## config.mk

```make
export PLATFORM = ihp-sg13g2
export DESIGN_NAME = a_mv_mac
export DESIGN_NICKNAME = d
export VERILOG_FILES = /design/src/rtl/a_mv_mac_pkg.sv /design/src/rtl/a_mv_mac_acc_bank.sv /design/src/rtl/a_mv_mac.sv
export SDC_FILE = /design/constraint.sdc
export NUM_CORES = 1
export LEC_CHECK = 0
export BUFFER_PORTS_ARGS = -buffer_cell sg13g2_buf_2
export CAP_MARGIN = 20
export CORE_MARGIN = 20
export CORE_UTILIZATION = 58
export DETAILED_ROUTE_END_ITERATION = 7
export PLACE_DENSITY = 0.89
export RECOVER_POWER = 25
export SETUP_SLACK_MARGIN = 0.15
export SLEW_MARGIN = 20
export SYNTH_ARGS = -nofsm -noshare
export SYNTH_HDL_FRONTEND = slang
export SYNTH_HIERARCHICAL = 1
export SYNTH_SLANG_ARGS = --single-unit
```

## constraint.sdc

```tcl
create_clock -name clk -period 3 [get_ports clk]
set_clock_uncertainty 0.15 [all_clocks]
set_input_delay 0 -clock clk [delete_from_list [all_inputs] [get_ports clk]]
set_output_delay 0 -clock clk [all_outputs]
set_load 0.01 [all_outputs]
```

## src/rtl/a_mv_mac_pkg.sv

```systemverilog
// a_mv_mac_pkg
// Shared types, constants and address helpers for the A-matrix
// matrix-vector MAC stage (a_mv_mac and its accumulator bank).
//   state_e        : controller states IDLE -> LOAD_X -> FETCH -> DRAIN -> OUT
//   N_ROWS/N_COLS  : shape of A (8 rows x 4 columns)
//   WORDS_PER_COL  : ROM words per column (two rows packed per word)
//   addr_col/addr_k: split a ROM address into column and row-pair index
package a_mv_mac_pkg;

   localparam int N_ROWS        = 8;
   localparam int N_COLS        = 4;
   localparam int WORDS_PER_COL = 4;

   typedef enum logic [2:0] {
      ST_IDLE   = 3'd0,
      ST_LOAD_X = 3'd1,
      ST_FETCH  = 3'd2,
      ST_DRAIN  = 3'd3,
      ST_OUT    = 3'd4
   } state_e;

   // ROM address = col*4 + k
   function automatic logic [1:0] addr_col(input logic [3:0] addr);
      return addr[3:2];
   endfunction

   function automatic logic [1:0] addr_k(input logic [3:0] addr);
      return addr[1:0];
   endfunction

endpackage

```

## src/rtl/a_mv_mac_acc_bank.sv

```systemverilog
// a_mv_acc_bank
// Eight unsigned accumulators for y = A*x. Each update adds two products
// (hi word half into row 2k, lo half into row 2k+1) for one column.
//   clk, rst      : clock, synchronous active-high reset
//   clr           : clear all accumulators
//   en            : accumulate a_hi*x_col into acc[2k], a_lo*x_col into acc[2k+1]
//   a_hi, a_lo    : the two A elements of the current ROM word
//   x_col         : x element for the current column
//   k             : row-pair index of the current ROM word
//   rd_idx/rd_data: combinational read port of one accumulator
module a_mv_acc_bank
   import a_mv_mac_pkg::*;
#(
   parameter int AW = 7,
   parameter int XW = 8,
   parameter int YW = AW + XW + 2
) (
   input  logic          clk,
   input  logic          rst,
   input  logic          clr,
   input  logic          en,
   input  logic [AW-1:0] a_hi,
   input  logic [AW-1:0] a_lo,
   input  logic [XW-1:0] x_col,
   input  logic [1:0]    k,
   input  logic [2:0]    rd_idx,
   output logic [YW-1:0] rd_data
);

   logic [YW-1:0]    acc_r [N_ROWS];
   logic [AW+XW-1:0] prod_hi_s;
   logic [AW+XW-1:0] prod_lo_s;
   logic [2:0]       row_even_s;
   logic [2:0]       row_odd_s;

   // Operands widened to the full product width so no bits are lost
   assign prod_hi_s  = {{XW{1'b0}}, a_hi} * {{AW{1'b0}}, x_col};
   assign prod_lo_s  = {{XW{1'b0}}, a_lo} * {{AW{1'b0}}, x_col};
   assign row_even_s = {k, 1'b0};
   assign row_odd_s  = {k, 1'b1};

   // Accumulator storage: clear on reset/clr, two-row update when enabled
   always_ff @(posedge clk) begin
      if (rst || clr) begin
         for (int i = 0; i < N_ROWS; i++) begin
            acc_r[i] <= {YW{1'b0}};
         end
      end else if (en) begin
         acc_r[row_even_s] <= acc_r[row_even_s] + {{(YW-AW-XW){1'b0}}, prod_hi_s};
         acc_r[row_odd_s]  <= acc_r[row_odd_s]  + {{(YW-AW-XW){1'b0}}, prod_lo_s};
      end else begin
         for (int i = 0; i < N_ROWS; i++) begin
            acc_r[i] <= acc_r[i];
         end
      end
   end

   assign rd_data = acc_r[rd_idx];

endmodule

```

## src/rtl/a_mv_mac.sv

```systemverilog
// a_mv_mac
// Sequences the A-matrix ROM, unpacks each word into two A elements and
// computes y = A*x (A 8x4 unsigned AW-bit, x 4 elements unsigned XW-bit).
//   clk, rst           : clock, synchronous active-high reset
//   start              : one-cycle pulse, honoured only in IDLE
//   x_data/x_valid/x_ready : x element stream, x[0]..x[3]
//   rom_addr, A_input  : ROM address out, ROM word in (one clock later)
//   res_data/res_idx/res_valid/res_ready : result stream y[0]..y[7]
//   busy               : high in every state except IDLE
// All outputs are registered; they are loaded from next-state values.
module a_mv_mac
   import a_mv_mac_pkg::*;
#(
   parameter int AW = 7,
   parameter int XW = 8,
   parameter int YW = AW + XW + 2
) (
   input  logic            clk,
   input  logic            rst,
   input  logic            start,
   input  logic [XW-1:0]   x_data,
   input  logic            x_valid,
   output logic            x_ready,
   output logic [3:0]      rom_addr,
   input  logic [2*AW-1:0] A_input,
   output logic [YW-1:0]   res_data,
   output logic [2:0]      res_idx,
   output logic            res_valid,
   input  logic            res_ready,
   output logic            busy
);

   state_e        state_r;
   state_e        state_nxt_s;
   logic [1:0]    cnt_r;
   logic [1:0]    cnt_nxt_s;
   logic [XW-1:0] x_r [N_COLS];
   logic          x_wr_s;
   logic          clr_s;
   logic [3:0]    rom_addr_r;     // also serves as the FETCH address counter
   logic [3:0]    rom_addr_nxt_s;
   logic          dvalid_r;       // A_input holds the word for daddr_r
   logic [3:0]    daddr_r;
   logic [2:0]    res_idx_r;      // also serves as the OUT row counter
   logic [2:0]    idx_nxt_s;
   logic [YW-1:0] rd_data_s;
   logic [YW-1:0] res_data_r;
   logic          x_ready_r;
   logic          res_valid_r;
   logic          busy_r;

   // Next-state and counter logic for the controller
   always_comb begin
      state_nxt_s    = state_r;
      cnt_nxt_s      = cnt_r;
      rom_addr_nxt_s = 4'd0;
      idx_nxt_s      = res_idx_r;
      x_wr_s         = 1'b0;
      clr_s          = 1'b0;
      case (state_r)
         ST_IDLE: begin
            idx_nxt_s = 3'd0;
            if (start) begin
               state_nxt_s = ST_LOAD_X;
               cnt_nxt_s   = 2'd0;
               clr_s       = 1'b1;
            end else begin
               state_nxt_s = ST_IDLE;
            end
         end
         ST_LOAD_X: begin
            if (x_valid && x_ready_r) begin
               x_wr_s    = 1'b1;
               cnt_nxt_s = cnt_r + 2'd1;
               if (cnt_r == 2'd3) begin
                  state_nxt_s = ST_FETCH;
               end else begin
                  state_nxt_s = ST_LOAD_X;
               end
            end else begin
               state_nxt_s = ST_LOAD_X;
            end
         end
         ST_FETCH: begin
            if (rom_addr_r == 4'd15) begin
               state_nxt_s    = ST_DRAIN;
               rom_addr_nxt_s = 4'd0;
            end else begin
               state_nxt_s    = ST_FETCH;
               rom_addr_nxt_s = rom_addr_r + 4'd1;
            end
         end
         ST_DRAIN: begin
            // Rows 0/1 were last updated at address 12, so acc[0] is final
            // even though rows 6/7 are still being written this cycle.
            state_nxt_s = ST_OUT;
            idx_nxt_s   = 3'd0;
         end
         ST_OUT: begin
            if (res_valid_r && res_ready) begin
               if (res_idx_r == 3'd7) begin
                  state_nxt_s = ST_IDLE;
                  idx_nxt_s   = 3'd0;
               end else begin
                  state_nxt_s = ST_OUT;
                  idx_nxt_s   = res_idx_r + 3'd1;
               end
            end else begin
               state_nxt_s = ST_OUT;
            end
         end
         default: begin
            state_nxt_s = ST_IDLE;
            idx_nxt_s   = 3'd0;
         end
      endcase
   end

   // Controller state, counters, x registers and registered outputs
   always_ff @(posedge clk) begin
      if (rst) begin
         state_r     <= ST_IDLE;
         cnt_r       <= 2'd0;
         rom_addr_r  <= 4'd0;
         dvalid_r    <= 1'b0;
         daddr_r     <= 4'd0;
         res_idx_r   <= 3'd0;
         res_data_r  <= {YW{1'b0}};
         x_ready_r   <= 1'b0;
         res_valid_r <= 1'b0;
         busy_r      <= 1'b0;
         for (int i = 0; i < N_COLS; i++) begin
            x_r[i] <= {XW{1'b0}};
         end
      end else begin
         state_r     <= state_nxt_s;
         cnt_r       <= cnt_nxt_s;
         rom_addr_r  <= rom_addr_nxt_s;
         // ROM is registered: the word arrives one clock after its address
         dvalid_r    <= (state_r == ST_FETCH);
         daddr_r     <= rom_addr_r;
         res_idx_r   <= idx_nxt_s;
         res_data_r  <= (state_nxt_s == ST_OUT) ? rd_data_s : {YW{1'b0}};
         x_ready_r   <= (state_nxt_s == ST_LOAD_X);
         res_valid_r <= (state_nxt_s == ST_OUT);
         busy_r      <= (state_nxt_s != ST_IDLE);
         if (x_wr_s) begin
            x_r[cnt_r] <= x_data;
         end else begin
            x_r[cnt_r] <= x_r[cnt_r];
         end
      end
   end

   a_mv_acc_bank #(
      .AW (AW),
      .XW (XW),
      .YW (YW)
   ) u_acc_bank (
      .clk     (clk),
      .rst     (rst),
      .clr     (clr_s),
      .en      (dvalid_r),
      .a_hi    (A_input[2*AW-1:AW]),
      .a_lo    (A_input[AW-1:0]),
      .x_col   (x_r[addr_col(daddr_r)]),
      .k       (addr_k(daddr_r)),
      .rd_idx  (idx_nxt_s),
      .rd_data (rd_data_s)
   );

   assign x_ready   = x_ready_r;
   assign rom_addr  = rom_addr_r;
   assign res_data  = res_data_r;
   assign res_idx   = res_idx_r;
   assign res_valid = res_valid_r;
   assign busy      = busy_r;

endmodule

```

# After elaboration in Yosys (flattened, before gate mapping)
# Memories as Yosys holds them, arrays and structs flattened. A register that Yosys moved wholly into a read port is not among the register bits.
# Cells that the tools add are included.
totals:
  ramBits: 168
  elab_cells: 111
  input_bits: 27
  register_bits: 20
  memories: 2
  out_inout_bits: 27
op_classes:
  multipliers: 2
  n_addsub: 5
  muxes: 54
  n_bitwise: 11
  reduce_logical: 15
  eq_ne: 13
memory_table:
  columns: ["name", "words", "word_bits", "rd", "rd_ports_with_merged_regs", "wr", "line_no", "rtl"]
  rows:
  - ["u_acc_bank.acc_r", 8, 17, 3, 3, 8, "a_mv_mac_acc_bank.sv:30", "logic [YW-1:0] acc_r [N_ROWS];"]
  - ["x_r", 4, 8, 1, 1, 4, "a_mv_mac.sv:37", "logic [XW-1:0] x_r [N_COLS];"]
op_table:
  columns: ["operator", "count"]
  rows:
  - ["$mux 17", 10]
  - ["$add 17x15->17", 2]
  - ["$reduce_or 17->1", 2]
  - ["$mul 7x8->15", 2]
  - ["$mux 3", 9]
  - ["$mux 1", 25]
  - ["$mux 8", 2]
  - ["$pmux 3 s5", 1]
  - ["$mux 2", 5]
  - ["$eq 3x3->1 const B", 3]
  - ["$or 1x1->1", 9]
  - ["$reduce_or 8->1", 1]
  - ["$eq 3x1->1 const B", 2]
  - ["$eq 3x2->1 const B", 2]
  - ["$pmux 3 s2", 1]
  - ["$add 4x1->4 const B", 1]
  - ["$eq 4x4->1 const B", 1]
  - ["$ne 2x2->1 const B", 2]
  - ["$pmux 2 s2", 1]
  - ["$reduce_and 2->1", 2]
  - ["$reduce_or 2->1", 2]
  - ["$add 3x1->3 const B", 1]
  - ["$logic_not 3->1", 1]
  - ["$reduce_and 3->1", 1]
  - ["other kinds (9)", 12]

# Longest topological paths before layout
# Gate-level depths: netlist of the first run.
depth:
  ltp_word: 10
  depth_mapped: 24
  ltp_nobuf: 17

# Cells and area by module
# Netlist of the first run, hierarchy kept.
by_module_without_submodules:
  columns: ["mod", "cells_per_inst", "n_inst", "area_each_um2", "seq_area_each_um2"]
  rows:
  - ["a_mv_acc_bank", 1689, 1, 24623.8, 6662.5]
  - ["a_mv_mac", 278, 1, 5532.0, 3331.2]

# Worst setup path after synthesis of the first run
# OpenSTA, ideal clock, no wires.
synth_path:
  kind: "register -> register"
  start: "reg (tool-made name)"
  end: "mem u_acc_bank/acc_r[4][13] (netlist name)"
  t_arrival_ps: 2834
  synth_period_minus_slack_ps: 3110
  path_stages_with_launch: 23
  setup_ps: 126
  setup_slack_ps: -110
  path_buffers: 5
  t_required_ps: 2724
  cell_sequence: "dfrbpq_1 buf_2 mux4_1 buf_16 a22oi_1 o21ai_1 xnor2_1 xor2_1 buf_4 o21ai_1 buf_1 a221oi_1 xnor2_1 or2_1 nand3_1 a221oi_1 buf_4 o21ai_1 nor3_2 o21ai_1 a21oi_2 xor2_1 o21ai_1"
synth_lines:
  columns: ["item", "line_no"]
  rows:
  - ["to (decl)", "a_mv_mac_acc_bank.sv:30"]

==> run_results.csv, run 1 <==
group,metric,value,unit
pwr,switching_share,0.173,
timing,min_period_over_period,1.21,
min_path,holdCritPathClass,"primary input to flop",
timing,final.min_clock_period,3.63,ns
cells_and_area,num_antenna_cells,0,
timing,finalSetupViolCount,92,
place,place_hpwl,52.9,mm
timing,timing.final.ws_setup,-0.634,ns
timing,relSlewSlack,0.687,
global_routing,grt_pass1_wl,121,mm
timing,rsz0062_at_grt,"yes",
timing,tightest_slew,0.784,ns
cts,path_clk_slew,0.03,ns
status,violations,"negative setup slack",
cts,clock_sinks,204,
timing,maxSlewViolCount,0,
floorplanning,nWellTaps,0,
setup_path,critPathArrivalTime,3.67,ns
global_routing,grt_max_degree,9,
detailed_routing,routedWlPerCell,31.9,µm
timing,max_freq,275,MHz
pwr,comb_power_share,0.064,
cells_and_area,layout-drive-gt1-share,0.102,
timing,hold_violations,0,
detailed_routing,remaining_drc_errors,0,
setup_path,critPathRequiredTime,3.04,ns
synthesis,synth-seq-cells,204,
global_routing,antenna_found_initial,0,
global_routing,grt-ovfl-total,0,
floorplanning,die-width,268,µm
floorplanning,dieHeight,268,µm
pwr,leakage,1140,nW
global_routing,first_global_vias,16935,
cts,cts_buffer_depth,3,
setup_path,startpoint_type,"flop",
detailed_routing,drtIter0Drc,1969,
floorplanning,rows,59,
timing,drv_fanout,0,
place,placed_cells,2531,
floorplanning,core,50700,µm²
synthesis,syn_area_per_cell,15.3,µm²
cells_and_area,area_growth,23.5,%
floorplanning,die-area,71800,µm²
pwr,p_seq_frac,0.574,
cts,htreeDepth,2,
pwr,power_density,173,nW/µm²
pwr,internal_power,5.31,mW
cells_and_area,layout.cells.non_filler,2721,
setup_path,cp-end-kind,"flop",
detailed_routing,routed_wirelength,86.9,mm
place,gp_congestion,0.525,
floorplanning,pin_count,54,
detailed_routing,viasPerCell,7.07,
status,status,"complete, but fails checks",
place,port_buffers,53,
pwr,p_clk_frac,0.362,
global_routing,grt_util_all_layers,0.140,
synthesis,synth_area,30200,µm²
floorplanning,initial_utilization,0.594,
setup_path,cp_max_fo,8,
synthesis,ys_seq_area_frac,0.331,
cts,insertion_delay,0.31,ns
cells_and_area,fill_cells,2013,
run,drv_cap,0,
cts,cts_buffers,31,
synthesis,yosys_warnings,4,
timing,timing.hold.ws,0.114,ns
pwr,vdd_drop_max,0.00436,V
detailed_routing,num_vias,19249,
synthesis,syn_inst,1967,
detailed_routing,first_pass_iters,5,
synthesis,synth_cell_type_count,40,
cells_and_area,finalNetCount,2747,
detailed_routing,antenna_left,0,
cts,cts_root_buf,"buf_8",
setup_path,path_class,"flop to flop",
pwr,p_sw,1.12,mW
cts,cts_tree,"built",
-- repair_timing --
| item | 4_1_cts | 5_1_grt |
|---|---|---|
| hold buffers | 15 | 0 |
| setup endpoints to repair | 82 | 92 |
| endpoints found under the hold margin | 48 | 0 |
| pin swaps | 108 | 101 |
| gates resized for setup | 67 | 74 |
| setup buffers | 79 | 62 |
-- worst paths after layout --
| path | startpoint | to | slack (ns) | cells after the start |
|---|---|---|---|---|
| min | x_data[6] | x_r[2][6]$_SDFFCE_PN0P_ | 0.11 | 4 |
| max | flop | u_acc_bank/acc_r[0][14]$_SDFFCE_PN0P_ | -0.63 | 24 |
| max reg2reg | flop | u_acc_bank/acc_r[0][14]$_SDFFCE_PN0P_ | -0.63 | 24 |
| min reg2reg | x_r[2][6]$_SDFFCE_PN0P_ | x_r[2][6]$_SDFFCE_PN0P_ | 0.16 | 2 |
-- power by group through the flow --
stage / Combinational (mW) / Sequential (mW) / Clock [mW]
3_5_place_dp: 0.313 / 3.72 / 0
3_3_place_gp: 0.299 / 3.72 / 0
5_1_grt: 0.435 / 3.69 / 2.41
2_1_floorplan: 0.237 / 3.72 / 0
4_1_cts: 0.345 / 3.69 / 2.29
6_report: 0.410 / 3.69 / 2.33
-- cell families (layout without fill, tap and decap cells) --
family / count (synthesis) / count (layout) / synth area share
multiplexers: 110 / 110 / 0.116
buffers and inverters: 253 / 805 / 0.0887
other: 2 / 204 / 0.000481
AND/OR/NAND/NOR: 772 / 772 / 0.221
AO/OA/AOI/OAI: 384 / 384 / 0.125
XOR/XNOR: 242 / 242 / 0.116
flip-flops: 204 / 204 / 0.331
-- worst max-delay path, cell delays in order, from the launching register on --
cell	delay, ns
dfrbpq_2	0.18
buf_8	0.09
mux4_1	0.25
buf_8	0.13
nand2_2	0.10
xnor2_1	0.14
xnor2_1	0.16
xnor2_1	0.20
xnor2_1	0.25
buf_1	0.14
xor2_1	0.18
nor4_2	0.09
o21ai_1	0.08
nand3_1	0.16
a221oi_1	0.17
buf_2	0.13
buf_1	0.09
o21ai_1	0.09
nor3_2	0.11
buf_8	0.11
nor2_2	0.05
a21oi_2	0.07
xnor2_1	0.20
buf_1	0.13
o21ai_1	0.05
-- stage by stage --
step	area, µm²	power, mW	setup WS [ns]	util	setup TNS, ns
5_1_grt	37200	6.53	-0.753	0.734	-51.76
6_report	37200	6.43	-0.634	0.734	-40.56
2_1_floorplan	31700	3.96	-0.00950	-	-0.0380
3_5_place_dp	33800	4.04	-0.361	0.667	-13.55
3_3_place_gp	33800	4.02	-0.233	0.667	-7.11
4_1_cts	36400	6.33	-0.324	0.718	-15.03
-- cell usage after synthesis (all sizes together) --
master  count  area, µm²
a21oi      92        884
and4        5       72.6
inv        51        278
mux2       34        617
mux4       76       2900
o21ai     214       1940
or4         3       43.5
nand3     151       1370
nand3b     12        152
xnor2     177       2570
nand2     281       2070
a22oi      36        391
or3        10        129
tiehi       2       14.5
buf       202       2400
nor2       78        581
and3       12        152
xor2       65        943
nand4      39        425
nor3       24        232
and2       59        535
nand2b     27        250
dfrbpq    204       9990
a221oi     12        174
a21o       30        381
nor2b      31        281
nor4        5       65.3
or2        35        319
-- placed cells by master (no fill, tap or decap), types with 15 or more instances in the layout --
cell type / instances
a21o_1: 29
inv_1: 40
tiehi: 204
nand3_1: 151
buf_2: 100
nand2_2: 37
dlygate4sd3_1: 15
and2_1: 58
nor3_1: 21
nor2b_1: 30
nand2b_1: 26
nor2_1: 69
a21oi_1: 68
a22oi_1: 36
nand4_1: 39
buf_16: 32
or2_1: 34
o21ai_1: 214
xnor2_1: 177
xor2_1: 65
mux4_1: 76
mux2_1: 34
nand2_1: 244
buf_8: 41
buf_1: 557
dfrbpq_1: 202
a21oi_2: 24
-- sequential cells by signal, summed over array words and instances (netlist names), named ones only --
signal and flops:
u_acc_bank/acc_r 136, dvalid_r 1, res_idx 3, cnt_r 2
res_data 17, x_ready 1, x_r 32, state_r 3
rom_addr 4, daddr_r 2, busy 1
-- cell type report --
| class | instances | area [µm²] | share of cell area |
|---|---|---|---|
| multi-input cells | 1508 | 17700 | 0.476 |
| flip-flops and latches | 204 | 10000 | 0.268 |
| repair buffers | 720 | 6340 | 0.170 |
| tie cells | 204 | 1480 | 0.0398 |
| clock buffers | 33 | 1390 | 0.0373 |
| inverters | 51 | 301 | 0.00809 |
| clock inverters | 1 | 10.9 | 0.000292 |
-- metal layers --
layer / GRT usage / wire (µm)
Metal2: 0.372 / 39200
Metal3: 0.175 / 30300
Metal4: 0.0383 / 17200
Metal5: 0 / 267
No activity file was read; power rests on OpenSTA's default activity.
==> run 2, diff against run 1 <==
Settings changed: ABC_CLOCK_PERIOD_IN_PS set to 3100, CTS_CLUSTER_SIZE set to 8.
Clock period 3 ns to 3.1 ns, I/O delays scaled along.
==> run 2 against run 1 <==
Effect of this change: the flow still finishes with violations (negative setup slack); first-iteration DRC count decreased by 21%; hold slack improved by 0.0030 ns; critical path depth increased by 4; clock power decreased by 4%; global-route usage decreased by 1.5 points; non-clock buffer count decreased by 99; wire length decreased by 13%; worst setup slack improved by 0.13 ns; total power decreased by 4.1%; largest power group unchanged.
==> run_results.csv, run 2 (synthesis gave the netlist of run 1 again) <==
group,metric,value,unit
setup_path,slowest_delay,0.26,ns
setup_path,crit_top_cell,"buf_1",
pwr,internal_power,5.13,mW
cts,htreeDepth,2,
pwr,switching_share,0.168,
detailed_routing,drtIter0Drc,1555,
detailed_routing,wl_metal4,10.3,mm
timing,relSlewSlack,0.621,
status,violations,"negative setup slack",
cells_and_area,fin_area,36200,µm²
floorplanning,pin_count,54,
detailed_routing,viasPerCell,6.80,
setup_path,cp_max_fo,7,
timing,max_freq,277,MHz
floorplanning,initial_utilization,0.594,
global_routing,grt_max_degree,9,
cells_and_area,finish.utilization,0.713,
place,gp_congestion,0.513,
cells_and_area,final_common_cell,"buf_1",
global_routing,grt-ovfl-total,0,
cells_and_area,largest_register_ffs,136,
cells_and_area,mostFrequentLayoutCells,"buf_1, nand2_1, o21ai_1, tiehi, dfrbpq_1",
cts,cts_buffer_depth,3,
timing,tightest_slew,0.949,ns
floorplanning,core,50700,µm²
timing,fin_setup_tns,-23.39,ns
setup_path,cp-end-kind,"flop",
floorplanning,nWellTaps,0,
cells_and_area,area_growth,19.9,%
timing,rsz0062_at_grt,"yes",
timing,timing.final.ws_setup,-0.505,ns
global_routing,grt_util_all_layers,0.125,
cells_and_area,num_antenna_cells,0,
cells_and_area,layout.cells.non_filler,2622,
detailed_routing,remaining_drc_errors,0,
setup_path,cp_top_family,"buffers and inverters",
cts,cts_root_buf,"buf_8",
cts,cts_tree,"built",
floorplanning,die-area,71800,µm²
place,place_hpwl,51.2,mm
cts,insertion_delay,0.30,ns
detailed_routing,num_vias,17839,
timing,min_period_over_period,1.16,
timing,final.min_clock_period,3.61,ns
global_routing,grt_pass1_wl,109,mm
cts,path_clk_slew,0.03,ns
pwr,p_clk_frac,0.361,
status,status,"complete, but fails checks",
pwr,power_density,170,nW/µm²
cells_and_area,largest_register,"u_acc_bank/acc_r",
place,pre_cts_ws,-0.240,ns
pwr,p_seq_frac,0.580,
place,placed_cells,2472,
timing,maxSlewViolCount,0,
global_routing,first_global_vias,15757,
cells_and_area,layout-drive-gt1-share,0.0919,
detailed_routing,wl_metal3,27.5,mm
pwr,p_sw,1.03,mW
floorplanning,dieHeight,268,µm
pwr,comb_power_share,0.059,
pwr,leakage,1180,nW
floorplanning,die-width,268,µm
floorplanning,rows,59,
detailed_routing,routedWlPerCell,28.7,µm
cts,clock_sinks,204,
timing,hold_violations,0,
detailed_routing,antenna_left,0,
setup_path,cp_num_buf_inv,12,
timing,drv_fanout,0,
place,dpl-instance-area,33400,µm²
run,drv_cap,0,
place,port_buffers,53,
cts,cts_buffers,31,
setup_path,startpoint_type,"flop",
setup_path,path_class,"flop to flop",
setup_path,critPathArrivalTime,3.61,ns
setup_path,critPathRequiredTime,3.10,ns
min_path,holdCritPathClass,"primary input to flop",
setup_path,critPathSlowestCell,"mux4_1",
detailed_routing,top_layer,"Metal5",
global_routing,antenna_found_initial,0,
detailed_routing,routed_wirelength,75.2,mm
cells_and_area,finalNetCount,2648,
detailed_routing,wl_metal2,37.4,mm
pwr,vdd_drop_max,0.00404,V
detailed_routing,first_pass_iters,5,
timing,finalSetupViolCount,80,
## run 2: cell count changes in the layout (fill, tap and decap cells not counted), moves of 3 or more
cell	change
buf_1	-76
nand2_2	-11
buf_8	-13
buf_2	-12
nand2_1	+11
buf_16	-3
inv_2	-3
buf_4	+7
## run 2: worst min-delay path: stages
cell and delay, ns:
dlygate4sd3_1 0.36, buf_2 0.09, nand2_1 0.04, a21oi_1 0.05
## run 2: worst paths after layout
kind | from | depth (start not counted) | to | slack (ns)
setup reg to reg | flop | 28 | u_acc_bank/acc_r[2][16]$_SDFFCE_PN0P_ | -0.51
setup / recovery | flop | 28 | u_acc_bank/acc_r[2][16]$_SDFFCE_PN0P_ | -0.51
hold / removal | x_data[1] | 4 | x_r[1][1]$_SDFFCE_PN0P_ | 0.12
hold reg to reg | u_acc_bank/acc_r[0][16]$_SDFFCE_PN0P_ | 2 | u_acc_bank/acc_r[0][16]$_SDFFCE_PN0P_ | 0.16
## run 2: stage by stage
step / hold WS [ns] / power (mW)
floorplan: -0.0442 / 3.83
global placement: 0.0419 / 3.89
detailed placement: 0.0506 / 3.90
CTS: 0.0995 / 6.11
global route: 0.103 / 6.28
finish: 0.117 / 6.17
## run 2: cell type report
cell class | count | area (µm²)
Fill cell | 2078 | 14600
Clock inverter | 1 | 10.9
Clock buffer | 33 | 1390
Sequential cell | 204 | 10000
Tie cell | 204 | 1480
Timing Repair Buffer | 621 | 5310
Multi-Input combinational cell | 1508 | 17700
Inverter | 51 | 301
## run 2: power groups by stage
stage / Clock (mW) / Combinational (mW) / Sequential, mW
6_report: 2.23 / 0.365 / 3.57
5_1_grt: 2.31 / 0.393 / 3.57
4_1_cts: 2.21 / 0.327 / 3.57
3_5_place_dp: 0 / 0.296 / 3.60
3_3_place_gp: 0 / 0.284 / 3.60
2_1_floorplan: 0 / 0.229 / 3.60
## run 2: per-layer routing
layer	GRT usage	up-vias
Metal5	0	-
Metal4	0.0173	27
Metal3	0.161	1487
Metal2	0.341	8202
Metal1	-	8123
## run 2: repair_timing
action                                  CTS  global route
hold buffers                             13             0
hold endpoints to repair                 46             0
gates resized for setup                  56            32
setup buffers                            66            37
pin swaps                               106            68
endpoints found under the setup margin   76            85
==> run 3, diff against run 2 <==
Settings changed: CORE_UTILIZATION 58 to 51, PLACE_DENSITY 0.89 to 0.81, SYNTH_HIERARCHICAL 1 to unset.
==> run 3 against run 2 <==
Effect of this change: the flow still finishes with violations (negative setup slack); global-route usage down 0.96 points; combinational power grew 2%; sequential power is essentially flat; utilization shrank 6.8 points; design area rose by 8.9%; clock power about the same; critical path type unchanged; highest routed layer unchanged.
==> run_results.csv, run 3 <==
group,metric,value,unit
floorplanning,nWellTaps,0,
floorplanning,dieHeight,289,µm
cts,insertion_delay,0.31,ns
detailed_routing,antenna_left,0,
detailed_routing,first_pass_iters,5,
cells_and_area,mostFrequentLayoutCells,"buf_1, nand2_1, o21ai_1, tiehi, dfrbpq_1",
synthesis,syn_inst,2181,
synthesis,synth_flop_cell,"dfrbpq_1",
floorplanning,die-area,83500,µm²
timing,drv_fanout,0,
cells_and_area,finalNetCount,2998,
detailed_routing,viasPerCell,6.31,
timing,rsz0062_at_grt,"yes",
timing,tightest_slew,0.664,ns
cts,cts_root_buf,"buf_8",
timing,min_period_over_period,1.16,
detailed_routing,routed_wirelength,76.1,mm
global_routing,grt_pass1_wl,118,mm
status,violations,"negative setup slack",
floorplanning,pin_count,54,
cts,clock_sinks,204,
setup_path,cp_max_fo,7,
pwr,vdd_drop_max,0.00324,V
detailed_routing,remaining_drc_errors,0,
detailed_routing,wl_metal4,6.60,mm
pwr,leakage,1620,nW
detailed_routing,drtIter0Drc,1427,
timing,timing.final.ws_setup,-0.501,ns
run,drv_cap,0,
place,port_buffers,53,
synthesis,synth_commonest_cells,"nand2_1, o21ai_1, dfrbpq_1",
cts,cts_buffer_depth,3,
detailed_routing,wl_metal2,39.0,mm
cts,cts_buffers,31,
timing,max_freq,278,MHz
min_path,holdCritPathClass,"primary input to flop",
synthesis,synth-seq-cells,204,
timing,fin_setup_tns,-21.56,ns
global_routing,grt-ovfl-total,0,
pwr,power_density,157,nW/µm²
timing,final.min_clock_period,3.60,ns
global_routing,antenna_found_initial,0,
place,placed_cells,2826,
setup_path,cp-end-kind,"flop",
cells_and_area,largest_register,"u_acc_bank.acc_r",
global_routing,grt_util_all_layers,0.115,
synthesis,ys_seq_area_frac,0.316,
synthesis,syn_area_per_cell,14.5,µm²
detailed_routing,routedWlPerCell,25.6,µm
floorplanning,initial_utilization,0.518,
synthesis,synth_cell_type_count,35,
place,gp_congestion,0.504,
cts,htreeDepth,2,
cells_and_area,area_growth,24.5,%
timing,relSlewSlack,0.735,
floorplanning,core,61100,µm²
setup_path,path_class,"flop to flop",
detailed_routing,num_vias,18759,
global_routing,grt_max_degree,9,
setup_path,critPathArrivalTime,3.64,ns
global_routing,first_global_vias,17539,
synthesis,yosysMostFrequentCell,"nand2_1",
place,place_hpwl,57.9,mm
timing,maxSlewViolCount,0,
floorplanning,rows,65,
status,status,"complete, but fails checks",
timing,hold_violations,0,
setup_path,r2r_slack,-0.50,ns
timing,finalSetupViolCount,65,
setup_path,startpoint_type,"flop",
synthesis,synth_area,31600,µm²
cells_and_area,layout-drive-gt1-share,0.0838,
cts,cts_tree,"built",
floorplanning,die-width,289,µm
detailed_routing,wl_metal3,30.5,mm
cells_and_area,final_common_cell,"buf_1",
synthesis,netlist_top_cells_area,"dfrbpq_1, mux4_1, xnor2_1",
cells_and_area,fill_cells,2979,
synthesis,synth_top_area_share,0.316,
synthesis,yosys_warnings,1,
cts,path_clk_slew,0.03,ns
setup_path,critPathRequiredTime,3.13,ns
cells_and_area,largest_register_ffs,136,
synthesis,yosysTopAreaCell,"dfrbpq_1",
cells_and_area,num_antenna_cells,0,
cells_and_area,layout.cells.non_filler,2972,
-- run 3: cell types whose count changed in the layout (fill, tap and decap cells not counted), moves of 19 or more --
cell	before	now
a21o_1	29	70
and2_1	59	83
and3_1	12	31
buf_1	481	648
nand2_1	255	233
nand3_1	151	172
-- run 3: metal layers --
layer / track usage / part of all wire
Metal2: 0.304 / 0.51
Metal3: 0.166 / 0.40
Metal4: 0.00446 / 0.087
Metal5: 0 / 0.0012
-- run 3: metrics by stage --
stage / setup WS, ns / util / hold slack (ns) / cell area [µm²] / total power [mW]
finish: -0.501 / 0.644 / 0.113 / 39400 / 6.18
global route: -0.732 / 0.644 / 0.0856 / 39400 / 6.29
CTS: -0.351 / 0.637 / 0.0786 / 38900 / 6.14
detailed placement: -0.440 / 0.598 / 0.0147 / 36500 / 3.92
global placement: -0.292 / 0.598 / 0.0173 / 36500 / 3.91
floorplan: -0.0588 / - / -0.0544 / 33300 / 3.81
-- run 3: path summary, 6_finish.rpt --
path                                   startpoint                                    end  depth (start not counted)
min reg2reg  u_acc_bank.acc_r[6][8]$_SDFFCE_PN0P_   u_acc_bank.acc_r[6][8]$_SDFFCE_PN0P_                          2
max                         daddr_r[2]$_SDFF_PP0_  u_acc_bank.acc_r[3][14]$_SDFFCE_PN0P_                         23
max reg2reg                 daddr_r[2]$_SDFF_PP0_  u_acc_bank.acc_r[3][14]$_SDFFCE_PN0P_                         23
min                                     x_data[1]                x_r[0][1]$_SDFFCE_PN0P_                          4
-- run 3: kinds of logic after synthesis --
logic type,Yosys count,synth area share
other,1,0.000230
flip-flops,204,0.316
buffers and inverters,304,0.0770
AND/OR/NAND/NOR,875,0.243
XOR/XNOR,226,0.104
AO/OA/AOI/OAI,453,0.144
multiplexers,118,0.115
-- run 3: final cells by class --
type	count	area, µm²	area share
Multi-Input combinational cell	1672	19500	0.495
Sequential cell	204	10000	0.254
Timing Repair Buffer	799	6670	0.169
Tie cell	204	1480	0.0376
Clock buffer	33	1390	0.0353
Inverter	59	345	0.00876
Clock inverter	1	10.9	0.000277
-- run 3: what timing repair did --
| action | in CTS | in global routing |
|---|---|---|
| setup buffers | 57 | 39 |
| pin swaps | 91 | 76 |
| setup endpoints to repair | 74 | 93 |
| resized for setup | 49 | 51 |
| hold buffers | 16 | 0 |
| endpoints found under the hold margin | 38 | 0 |
-- run 3: worst max-delay path: stages, from the launching register on --
cell and delay, ns:
dfrbpq_2 0.28, mux4_1 0.35, buf_8 0.11, and4_1 0.11, nor2_2 0.09, buf_2 0.12
nor2_1 0.05, a221oi_1 0.11, xnor2_1 0.15, xnor2_1 0.21, xor2_1 0.16, buf_1 0.10
a21oi_2 0.09, o21ai_1 0.08, a21o_1 0.17, a221oi_1 0.16, buf_2 0.14, nand4_1 0.14
buf_1 0.11, nand4_1 0.07, a21oi_1 0.10, nor4_2 0.15, buf_2 0.14, a21o_1 0.12
-- run 3: report_power, final --
group          total, mW  internal (mW)  switching (mW)
Clock               2.23           1.43           0.804
Sequential          3.57           3.57         0.00284
Combinational      0.374          0.137           0.236
Total               6.18           5.13            1.04
